==> src/rtl/issue_scheduler.sv <==
// -----------------------------------------------------------------------------
// issue_scheduler
//
// Decides each cycle whether the decoded control word may enter EX. Under a
// read-after-write hazard the word stays at the decoder and a bubble enters EX.
// It also moves the EX/MEM/WB control words down the pipe every cycle.
//
// Ports
//   clk          rising-edge clock for all state
//   rst_n        synchronous active-low reset
//   dec_valid    decoder presents a control word this cycle
//   dec_ctrl     22-bit control word:
//                  [21:17] srcA  [16:12] srcB  [11] B/IMM  [10] ALU/MUL
//                  [9:8] alu_op  [7] mem wr  [6] WB mux  [5:1] dst  [0] rf write
//   flush        discard the presented word and insert a bubble this cycle
//   dec_ready    (comb) the presented word can issue this cycle
//   ex_ctrl      registered control word of the EX stage
//   mem_ctrl     registered control word of the MEM stage
//   wb_ctrl      registered control word of the WB stage
//   stall        (comb) a valid word is being held back by a hazard
//   stall_count  saturating count of stall cycles
//
// Handshake: a word issues on a rising edge where dec_valid & dec_ready are
// both high. dec_ready does not look at dec_valid. While dec_ready is low, the
// upstream keeps dec_valid and dec_ctrl stable. This block keeps no copy of an
// unissued word.
// -----------------------------------------------------------------------------
module issue_scheduler #(
  parameter int CHECK_WB = 1,   // 1: WB stage is hazard-checked (no RF write-through)
  parameter int CNT_W    = 16
) (
  input  logic             clk,
  input  logic             rst_n,
  input  logic             dec_valid,
  input  logic [21:0]      dec_ctrl,
  input  logic             flush,
  output logic             dec_ready,
  output logic [21:0]      ex_ctrl,
  output logic [21:0]      mem_ctrl,
  output logic [21:0]      wb_ctrl,
  output logic             stall,
  output logic [CNT_W-1:0] stall_count
);

  logic [21:0]      r_ex;
  logic [21:0]      r_mem;
  logic [21:0]      r_wb;
  logic [CNT_W-1:0] r_stall_cnt;

  logic [4:0] w_src_a;
  logic [4:0] w_src_b;
  logic       w_ex_hit;
  logic       w_mem_hit;
  logic       w_wb_hit;
  logic       w_hazard;
  logic       w_issue;
  logic       w_stall;

  assign w_src_a = dec_ctrl[21:17];
  assign w_src_b = dec_ctrl[16:12];

  // A stage hits only if it writes the RF (bit 0) and a nonzero source names
  // its dst. A dst of 0 never hits, because a hit needs a nonzero source.
  always_comb begin
    w_ex_hit  = 1'b0;
    w_mem_hit = 1'b0;
    w_wb_hit  = 1'b0;
    if (r_ex[0]) begin
      w_ex_hit = ((w_src_a != 5'd0) && (w_src_a == r_ex[5:1])) ||
                 ((w_src_b != 5'd0) && (w_src_b == r_ex[5:1]));
    end
    if (r_mem[0]) begin
      w_mem_hit = ((w_src_a != 5'd0) && (w_src_a == r_mem[5:1])) ||
                  ((w_src_b != 5'd0) && (w_src_b == r_mem[5:1]));
    end
    if (r_wb[0]) begin
      w_wb_hit = ((w_src_a != 5'd0) && (w_src_a == r_wb[5:1])) ||
                 ((w_src_b != 5'd0) && (w_src_b == r_wb[5:1]));
    end
  end

  assign w_hazard = w_ex_hit || w_mem_hit || ((CHECK_WB != 0) && w_wb_hit);
  // Flush wins over a hazard, so a flushed cycle never counts as a stall.
  assign dec_ready = !w_hazard && !flush;
  assign w_issue   = dec_valid && dec_ready;
  assign w_stall   = dec_valid && w_hazard && !flush;
  assign stall     = w_stall;

  // The stages never hold. A word that does not issue leaves a NOP in EX.
  always_ff @(posedge clk) begin
    if (!rst_n) begin
      r_ex        <= 22'h0;
      r_mem       <= 22'h0;
      r_wb        <= 22'h0;
      r_stall_cnt <= '0;
    end else begin
      r_wb  <= r_mem;
      r_mem <= r_ex;
      r_ex  <= w_issue ? dec_ctrl : 22'h0;
      if (w_stall && (r_stall_cnt != {CNT_W{1'b1}})) begin
        r_stall_cnt <= r_stall_cnt + 1'b1;
      end
    end
  end

  assign ex_ctrl     = r_ex;
  assign mem_ctrl    = r_mem;
  assign wb_ctrl     = r_wb;
  assign stall_count = r_stall_cnt;

endmodule

==> config.mk <==
export PLATFORM = asap7
export DESIGN_NAME = issue_scheduler
export DESIGN_NICKNAME = d
export VERILOG_FILES = /design/src/rtl/issue_scheduler.sv
export SDC_FILE = /design/constraint.sdc
export NUM_CORES = 1
export LEC_CHECK = 0
export BUFFER_PORTS_ARGS = -buffer_cell BUFx4_ASAP7_75t_R
export CORE_ASPECT_RATIO = 1.75
export CORE_MARGIN = 2.5
export CORE_UTILIZATION = 49
export CORNER = TC
export CTS_BUF_LIST = BUFx2_ASAP7_75t_R BUFx4_ASAP7_75t_R BUFx8_ASAP7_75t_R
export DETAILED_ROUTE_END_ITERATION = 10
export PLACE_DENSITY = 0.77
export SYNTH_ARGS = -nofsm -noshare
export SYNTH_HDL_FRONTEND = slang
export SYNTH_SLANG_ARGS = --single-unit
export TNS_END_PERCENT = 20
==> constraint.sdc <==
# times in ps, capacitances in fF
create_clock -name clk -period 330 [get_ports clk]
set_clock_uncertainty 10 [all_clocks]
set_input_delay 16.5 -clock clk [delete_from_list [all_inputs] [get_ports clk]]
set_output_delay 16.5 -clock clk [all_outputs]
set_load 10 [all_outputs]
==> flow_summary.json, run 1 <==
{
  "outcome": "complete, but fails checks",
  "violations": "setup timing",
  "grt_max_degree": 46,
  "cts_num_sinks": 82,
  "crit_path_max_incr_delay_ps": 65,
  "synth-xor-area-share_pct": 9.874,
  "maxSlewViolCount": 0,
  "vias": 3602,
  "fin_tns_setup_ps": -29.41,
  "gp_congestion": 0.5361,
  "fin_crit_sh_pct": 105.1,
  "post-route-min-period_ps": 346.8,
  "syn_nets": 398,
  "dr.pass1.iters": 3,
  "cts-htree-levels": 3,
  "critical_path.max_fanout": 3,
  "multiInputGateArea_sq_um": 20.15,
  "fmax_mhz": 2884,
  "rr_worst_depth": 7,
  "yosys.area_share.simple_pct": 25.28,
  "synth_seq_cells": 82,
  "wl_m2_microns": 316,
  "track_usage_pct": 6.523,
  "netlist_area_sq_um": 48.73,
  "synth_cell_types": 25,
  "drt_iter0_drc": 91,
  "fp.dieArea_sq_um": 228.1,
  "drc_errors": 0,
  "syn_avg_cell_area_sq_um": 0.1310,
  "io_pins": 110,
  "wl_m4_microns": 144,
  "critical_path.slowest_cell": "DFFHQNx1",
  "avgViaCountPerCell": 5.433,
  "startpoint_type": "flop",
  "setup-violations-final": 3,
  "crit_path_end_kind": "output port",
  "arrival_ps": 320,
  "ys_seq_area_share_pct": 49.07,
  "vdd_ir_drop_max_uv": 2570,
  "slew-limit-headroom_pct": 65.88,
  "final_layout_size_suffix_gt1_share_pct": 56.44,
  "dpl.hpwl_microns": 947.2,
  "place_area_sq_um": 63.70,
  "drv_cap": 0,
  "clock_path_buffers": 2,
  "die_w_microns": 12.54,
  "fillers": 446,
  "worst-setup-path-type": "reg -> out",
  "worst_pin_slew_ps": 109.2,
  "timing.hold.ws_ps": 2.267,
  "hold_viol_final": 0,
  "worst-path-stages": 7,
  "regArea_sq_um": 23.91,
  "numPortBuffers": 109,
  "syn_inst": 372,
  "ant_nets": 0,
  "synth_compound_gate_area_share_pct": 6.074,
  "rows": 48,
  "wl_microns": 1203,
  "area_growth_pct": 44.29,
  "critPathBufInv": 2,
  "p_leak_nw": 75.61,
  "fin_area_sq_um": 70.30,
  "min_path_cells": 4,
  "final_util_pct": 72.80,
  "coreArea_sq_um": 96.58,
  "wl_per_cell_microns": 1.814,
  "cts-root-buf": "BUFx4",
  "cts-buffers-inserted": 9,
  "overflow": 0,
  "diodes": 0,
  "yosysWarnings": 1,
  "fin_nets": 589,
  "min_path_type": "in -> reg",
  "layout_setup_ws_ps": -16.79,
  "synthAdderAreaFrac_pct": 0,
  "chipHeight_microns": 18.19,
  "clk_latency_ps": 64,
  "tritoncts": "built",
  "crit_chain": "XOR2x2 -> AND4x1 -> AO22x1 -> AO222x2 -> BUFx6f -> NOR2x2 -> BUFx6f",
  "wl_m3_microns": 671,
  "dpl_worst_slack_ps": -3.397,
  "grt_pass1_wl_microns": 1829,
  "path_clk_slew_ps": 27,
  "worstPathRequired_ps": 304,
  "cpMostUsedCell": "BUFx6f",
  "crit_family": "flip-flops",
  "grt_pass1_vias": 3652,
  "start_util_pct": 50.45,
  "powerDensity_nw_per_um2": 7763,
  "rsz0062_at_grt": "true",
  "synth_comb_area_leader": "simple AND/OR/NAND/NOR gates"
}
[stage by stage]
stage / std cells / power, W
floorplan: 372 / 0.0003564
global placement: 585 / 0.0003800
detailed placement: 585 / 0.0003805
CTS: 660 / 0.0005470
global route: 663 / 0.0005587
finish: 663 / 0.0005458
[Yosys cell counts (all sizes together)]
master / count / area share, %
DFFHQN: 82 / 49
BUF: 13 / 2.0
AOI21: 2 / 0.48
AND3: 20 / 3.7
OA21: 2 / 0.42
AO22: 3 / 0.81
OA222: 1 / 0.36
AND5: 4 / 0.96
NAND3: 1 / 0.33
NAND2: 11 / 2.0
OR4: 1 / 0.21
AOI221: 1 / 0.42
AO222: 1 / 0.36
OR3: 3 / 0.54
NOR2: 6 / 1.1
INV: 86 / 7.7
OR5: 5 / 1.2
AND2: 74 / 13
XOR2: 30 / 9.9
AND4: 9 / 1.9
AOI22: 3 / 0.90
OR2: 1 / 0.18
AO21: 13 / 2.3
[flip-flops by register name, summed over array words and instances, names as in the netlist]
signal	flops
ex_ctrl	22
mem_ctrl	22
wb_ctrl	22
stall_count	16
[final timing paths]
path | startpoint | to | slack (ps)
setup / recovery | ex_ctrl[4]$_SDFF_PN0_ | dec_ready | -17
hold / removal | dec_ctrl[0] | ex_ctrl[0]$_SDFF_PN0_ | 2
setup reg to reg | stall_count[4]$_SDFFE_PN0P_ | stall_count[9]$_SDFFE_PN0P_ | -1
hold reg to reg | stall_count[10]$_SDFFE_PN0P_ | stall_count[10]$_SDFFE_PN0P_ | 48
[per-layer routing]
layer,vias up,global-route usage [%],share of wire [%]
M6,0,0,0
M2,1804,9.107,26
M1,1512,-,-
M5,0,2.766,5.8
M3,214,15.53,56
M7,-,0,0
M4,72,4.011,12
[worst min-delay path, stage by stage]
cell	delay (ps)
BUFx2	15
BUFx4	24
BUFx2	18
AND2x2	19
[repair_timing]
| action | 4_1_cts | 5_1_grt |
|---|---|---|
| hold buffers | 51 | 3 |
| setup buffers | 9 | 0 |
| endpoints found under the setup margin | 3 | 14 |
| hold endpoints to repair | 37 | 3 |
| resized for setup | 7 | 0 |
| pin swaps | 14 | 8 |
[area by class of cell]
class                   instances  area share [%]
clock inverters                 5          0.9747
multi-input cells             191           28.66
flip-flops and latches         82           34.01
clock buffers                  10           1.410
well taps                      96           3.982
inverters                      86           5.350
repair buffers                193           25.61
[placed cells by master (no fill, tap or decap)]
cell          synthesis  layout
AND2x2               74      74
AND3x1               18      18
AND3x2                2       2
AND4x1                9       9
AND5x1                4       4
AO21x1               13      13
AO222x2               1       1
AO22x1                3       3
AOI21x1               2       2
AOI221x1              1       1
AOI22x1               3       3
BUFx2                12      55
BUFx3                 1      26
BUFx4                 0     116
BUFx6f                0       6
CKINVDCx5p33          0       1
DFFHQNx1             82      82
INVx1                86      86
INVx3                 0       1
INVx4                 0       1
INVx5                 0       2
NAND2x1              11      11
NAND3x1               1       1
NOR2x1                6       5
NOR2x2                0       1
OA21x2                2       2
OA222x2               1       1
OR2x2                 1       1
OR3x1                 3       3
OR4x1                 1       1
OR5x1                 5       5
XOR2x2               30      30
[power by group]
group / total, W / switching (W) / leakage (nW) / internal (W)
Sequential: 0.000299 / 0.00000199 / 18.0 / 0.000297
Combinational: 0.0000807 / 0.0000398 / 55.9 / 0.0000409
Clock: 0.000166 / 0.000105 / 1.72 / 0.0000609
[cell families after synthesis]
family	after synthesis
XOR/XNOR	30
flip-flops	82
AND/OR/NAND/NOR	135
buffers and inverters	99
AO/OA/AOI/OAI	26
Note: power is estimated with default switching activity, not from simulation.
==> run 2: changes to the inputs <==
Settings changed: REMOVE_ABC_BUFFERS set to 1, SLEW_MARGIN set to 20.
==> flow_summary.json, run 2 (synthesis results as in run 1) <==
{
  "outcome": "complete, but fails checks",
  "violations": "setup timing",
  "track_usage_pct": 6.231,
  "grt_pass1_wl_microns": 1773,
  "drc_errors": 0,
  "clk_latency_ps": 64,
  "drv_cap": 0,
  "cts-htree-levels": 3,
  "worst_pin_slew_ps": 130.4,
  "final_common_cell": "BUFx4",
  "numPortBuffers": 109,
  "fmax_mhz": 2845,
  "rsz0062_at_grt": "true",
  "fin_nets": 585,
  "critical_path.max_fanout": 4,
  "powerDensity_nw_per_um2": 7916,
  "chipHeight_microns": 18.19,
  "avgViaCountPerCell": 5.385,
  "fin_area_sq_um": 69.66,
  "drt_iter0_drc": 83,
  "dpl.hpwl_microns": 899.4,
  "min_path_type": "in -> reg",
  "p_leak_nw": 74.80,
  "switching_share_pct": 26.57,
  "dr.pass1.iters": 3,
  "final_util_pct": 72.13,
  "combPwrFrac_pct": 14.2,
  "clock_path_buffers": 2,
  "seqPwrFrac_pct": 54.3,
  "coreArea_sq_um": 96.58,
  "mostFrequentLayoutCells": "BUFx4, INVx1, DFFHQNx1",
  "post-route-min-period_ps": 351.5,
  "clkPwrFrac_pct": 31.5,
  "slew-limit-headroom_pct": 59.25,
  "p_sw_w": 0.0001465,
  "fp.dieArea_sq_um": 228.1,
  "diodes": 0,
  "grt_pass1_vias": 3650,
  "gp_congestion": 0.5364,
  "setup-violations-final": 10,
  "die_w_microns": 12.54,
  "worst-setup-path-type": "reg -> out",
  "grt_max_degree": 61,
  "arrival_ps": 325,
  "layout_setup_ws_ps": -21.46,
  "fillers": 427,
  "startpoint_type": "flop",
  "internal_power_w": 0.0004049,
  "vias": 3549,
  "area_growth_pct": 42.97,
  "worstPathRequired_ps": 304,
  "ant_nets": 0,
  "final_layout_size_suffix_gt1_share_pct": 56.13,
  "tritoncts": "built",
  "cts-root-buf": "BUFx4",
  "hold_viol_final": 0,
  "overflow": 0,
  "path_clk_slew_ps": 26,
  "vdd_ir_drop_max_uv": 2568,
  "place_area_sq_um": 62.80,
  "io_pins": 110,
  "maxSlewViolCount": 0,
  "cts_num_sinks": 82,
  "cts-buffers-inserted": 9,
  "wl_microns": 1148,
  "r2r_slack_ps": -8,
  "crit_path_end_kind": "output port",
  "rows": 48,
  "fin_crit_sh_pct": 106.5,
  "start_util_pct": 50.45,
  "wl_per_cell_microns": 1.742
}
==> run 2: final timing paths <==
check / startpoint / endpoint / cells past startpoint
hold / removal: dec_ctrl[16] / ex_ctrl[16]$_SDFF_PN0_ / 4
setup reg to reg: stall_count[3]$_SDFFE_PN0P_ / stall_count[7]$_SDFFE_PN0P_ / 7
setup / recovery: mem_ctrl[5]$_SDFF_PN0_ / dec_ready / 7
hold reg to reg: mem_ctrl[21]$_SDFF_PN0_ / wb_ctrl[21]$_SDFF_PN0_ / 2
==> run 2: through the flow <==
| stage | setup TNS, ps | power (W) | std cells | hold WS, ps | setup WS, ps |
|---|---|---|---|---|---|
| 2_1_floorplan | -211.9 | 0.0003525 | 359 | 8.352 | -31.74 |
| 3_3_place_gp | -34.77 | 0.0003774 | 576 | 38.11 | -9.178 |
| 3_5_place_dp | -68.45 | 0.0003781 | 576 | 38.27 | -12.53 |
| 4_1_cts | -54.88 | 0.0005538 | 658 | 0.05679 | -20.72 |
| 5_1_grt | -175.1 | 0.0005652 | 659 | 4.945 | -30.05 |
| 6_report | -62.81 | 0.0005515 | 659 | 8.351 | -21.46 |
==> run 2: layout make-up <==
class / count / area (sq um) / area share, %
tap: 96 / 2.799 / 4.018
clock buffer: 10 / 1.094 / 1.570
inverter: 86 / 3.762 / 5.400
timing repair buffer: 189 / 17.47 / 25.07
multi-input combinational: 191 / 20.15 / 28.92
clock inverter: 5 / 0.4811 / 0.6907
sequential: 82 / 23.91 / 34.32
==> run 2: repair_timing <==
item	4_1_cts	5_1_grt
setup buffers	9	0
gates resized for setup	7	0
pin swaps	14	5
gates cloned	0	0
hold buffers	58	1
hold endpoints to repair	26	1
setup endpoints to repair	13	14
==> run 2: layer usage <==
| metal | global-route usage (%) | wire length [microns] |
|---|---|---|
| M2 | 9.294 | 325 |
| M3 | 14.45 | 628 |
| M4 | 3.779 | 133 |
| M5 | 2.553 | 60 |
| M6 | 0 | 0 |
| M7 | 0 | 0 |
==> run 2: power groups by stage <==
stage	Combinational, W	Sequential [W]	Clock, W
finish	0.0000785	0.000299	0.000174
floorplan	0.0000408	0.000312	0
global placement	0.0000655	0.000312	0
CTS	0.0000784	0.000299	0.000176
global route	0.0000816	0.000299	0.000184
detailed placement	0.0000662	0.000312	0
==> run 2: worst max-delay path, cell delays in order (launching register included) <==
cell and delay, ps:
DFFHQNx1 67, XOR2x2 42, AND4x1 38, AO22x1 25, AO222x2 34, BUFx6f 21
NOR2x2 9, BUFx6f 22
==> run 3: changes to the inputs <==
Settings changed: CELL_PAD_IN_SITES_DETAIL_PLACEMENT set to 1, CELL_PAD_IN_SITES_GLOBAL_PLACEMENT set to 1, CORE_UTILIZATION 49 to 38, PLACE_DENSITY 0.77 to 0.78, SETUP_SLACK_MARGIN set to 20.0.
==> flow_summary.json, run 3 (synthesis results as in run 1) <==
{
  "grt_max_degree": 45,
  "wl_m3_microns": 763,
  "fin_nets": 590,
  "crit_path_end_kind": "output port",
  "die_w_microns": 13.56,
  "path_clk_slew_ps": 30,
  "start_util_pct": 39.42,
  "min_path_type": "in -> reg",
  "drc_errors": 0,
  "dpl.hpwl_microns": 1007,
  "powerDensity_nw_per_um2": 7711,
  "wl_per_cell_microns": 2.034,
  "tritoncts": "built",
  "setup-violations-final": 36,
  "maxSlewViolCount": 0,
  "routed.top_layer": "M5",
  "post-route-min-period_ps": 356.6,
  "worst-setup-path-type": "reg -> out",
  "fmax_mhz": 2805,
  "critical_path.max_fanout": 4,
  "fin_crit_sh_pct": 108.0,
  "io_pins": 110,
  "startpoint_type": "flop",
  "clk_latency_ps": 66,
  "ant_nets": 0,
  "multiInputGateArea_sq_um": 21.96,
  "timing.hold.ws_ps": 4.511,
  "worst_pin_slew_ps": 116.8,
  "gp_congestion": 0.5436,
  "numPortBuffers": 109,
  "wl_m4_microns": 147,
  "wl_m2_microns": 364,
  "regArea_sq_um": 23.91,
  "clock_path_buffers": 2,
  "cts-htree-levels": 3,
  "mostFrequentLayoutCells": "BUFx4, INVx1, DFFHQNx1",
  "vias": 3671,
  "cts-buffers-inserted": 9,
  "slew-limit-headroom_pct": 63.49,
  "fp.dieArea_sq_um": 270.9,
  "r2r_slack_ps": -11,
  "cts_num_sinks": 82,
  "grt_pass1_vias": 4021,
  "wl_microns": 1377,
  "fillers": 909,
  "grt_pass1_wl_microns": 2096,
  "drt_iter0_drc": 68,
  "vdd_ir_drop_max_uv": 2398,
  "drv_cap": 0,
  "outcome": "complete, but fails checks",
  "cts-root-buf": "BUFx4",
  "hold_viol_final": 0,
  "chipHeight_microns": 19.98,
  "dr.pass1.iters": 4,
  "arrival_ps": 330,
  "area_growth_pct": 49.31,
  "violations": "setup timing",
  "avgViaCountPerCell": 5.422,
  "track_usage_pct": 6.239,
  "p_leak_nw": 78.37,
  "worstPathRequired_ps": 304,
  "final_common_cell": "BUFx4",
  "layout_setup_ws_ps": -26.56,
  "coreArea_sq_um": 123.6,
  "diodes": 0,
  "rsz0062_at_grt": "true",
  "final_util_pct": 58.86,
  "rows": 54,
  "overflow": 0,
  "final_layout_size_suffix_gt1_share_pct": 57.12
}
-- run 3: worst max-delay path, cell delays in order, from the launching register on --
cell	delay, ps
DFFHQNx1	69
XOR2x2	42
AND4x1	37
AO22x1	25
AO222x2	34
BUFx6f	21
NOR2x2	9
BUFx6f	23
-- run 3: what timing repair did --
| item | 4_1_cts | 5_1_grt |
|---|---|---|
| resized for setup | 33 | 3 |
| pin swaps | 40 | 8 |
| setup buffers | 5 | 3 |
| cloned | 1 | 0 |
| hold buffers | 55 | 0 |
| endpoints found under the hold margin | 37 | 0 |
| setup endpoints to repair | 18 | 40 |
-- run 3: cell type report --
| type | count | share of cell area, % |
|---|---|---|
| timing repair buffer | 194 | 24.97 |
| sequential | 82 | 32.87 |
| multi-input combinational | 191 | 30.18 |
| clock buffer | 10 | 1.363 |
| clock inverter | 6 | 1.122 |
| inverter | 86 | 5.170 |
| tap | 108 | 4.329 |
-- run 3: path summary, 6_finish.rpt --
check	from	endpoint	depth (start not counted)
worst max-delay path	ex_ctrl[2]$_SDFF_PN0_	dec_ready	7
worst min-delay path	dec_ctrl[21]	ex_ctrl[21]$_SDFF_PN0_	4
worst min register to register	mem_ctrl[20]$_SDFF_PN0_	wb_ctrl[20]$_SDFF_PN0_	2
worst max register to register	ex_ctrl[2]$_SDFF_PN0_	ex_ctrl[5]$_SDFF_PN0_	10
-- run 3: per-stage QoR --
stage	instance area [sq um]	worst slack [ps]	std cells	power [W]	TNS [ps]
finish	72.75	-26.56	677	0.0005610	-277.7
floorplan	47.76	-31.74	359	0.0003525	-211.9
CTS	72.11	-27.01	674	0.0005627	-92.48
global placement	63.99	-11.52	597	0.0003804	-60.56
detailed placement	63.99	-18.36	597	0.0003813	-121.9
global route	72.75	-38.13	677	0.0005764	-628.1
-- run 3: power breakdown --
group	switching (W)	total [W]	internal (W)
Clock	0.000113	0.000176	0.0000632
Sequential	0.00000209	0.000299	0.000297
Combinational	0.0000420	0.0000859	0.0000438
-- run 3: per-layer routing --
metal | global-route usage [%] | vias to the layer above
M1 | - | 1515
M7 | 0 | -
M3 | 14.65 | 180
M2 | 8.368 | 1905
M6 | 0 | 0
M4 | 3.789 | 71
M5 | 3.245 | 0
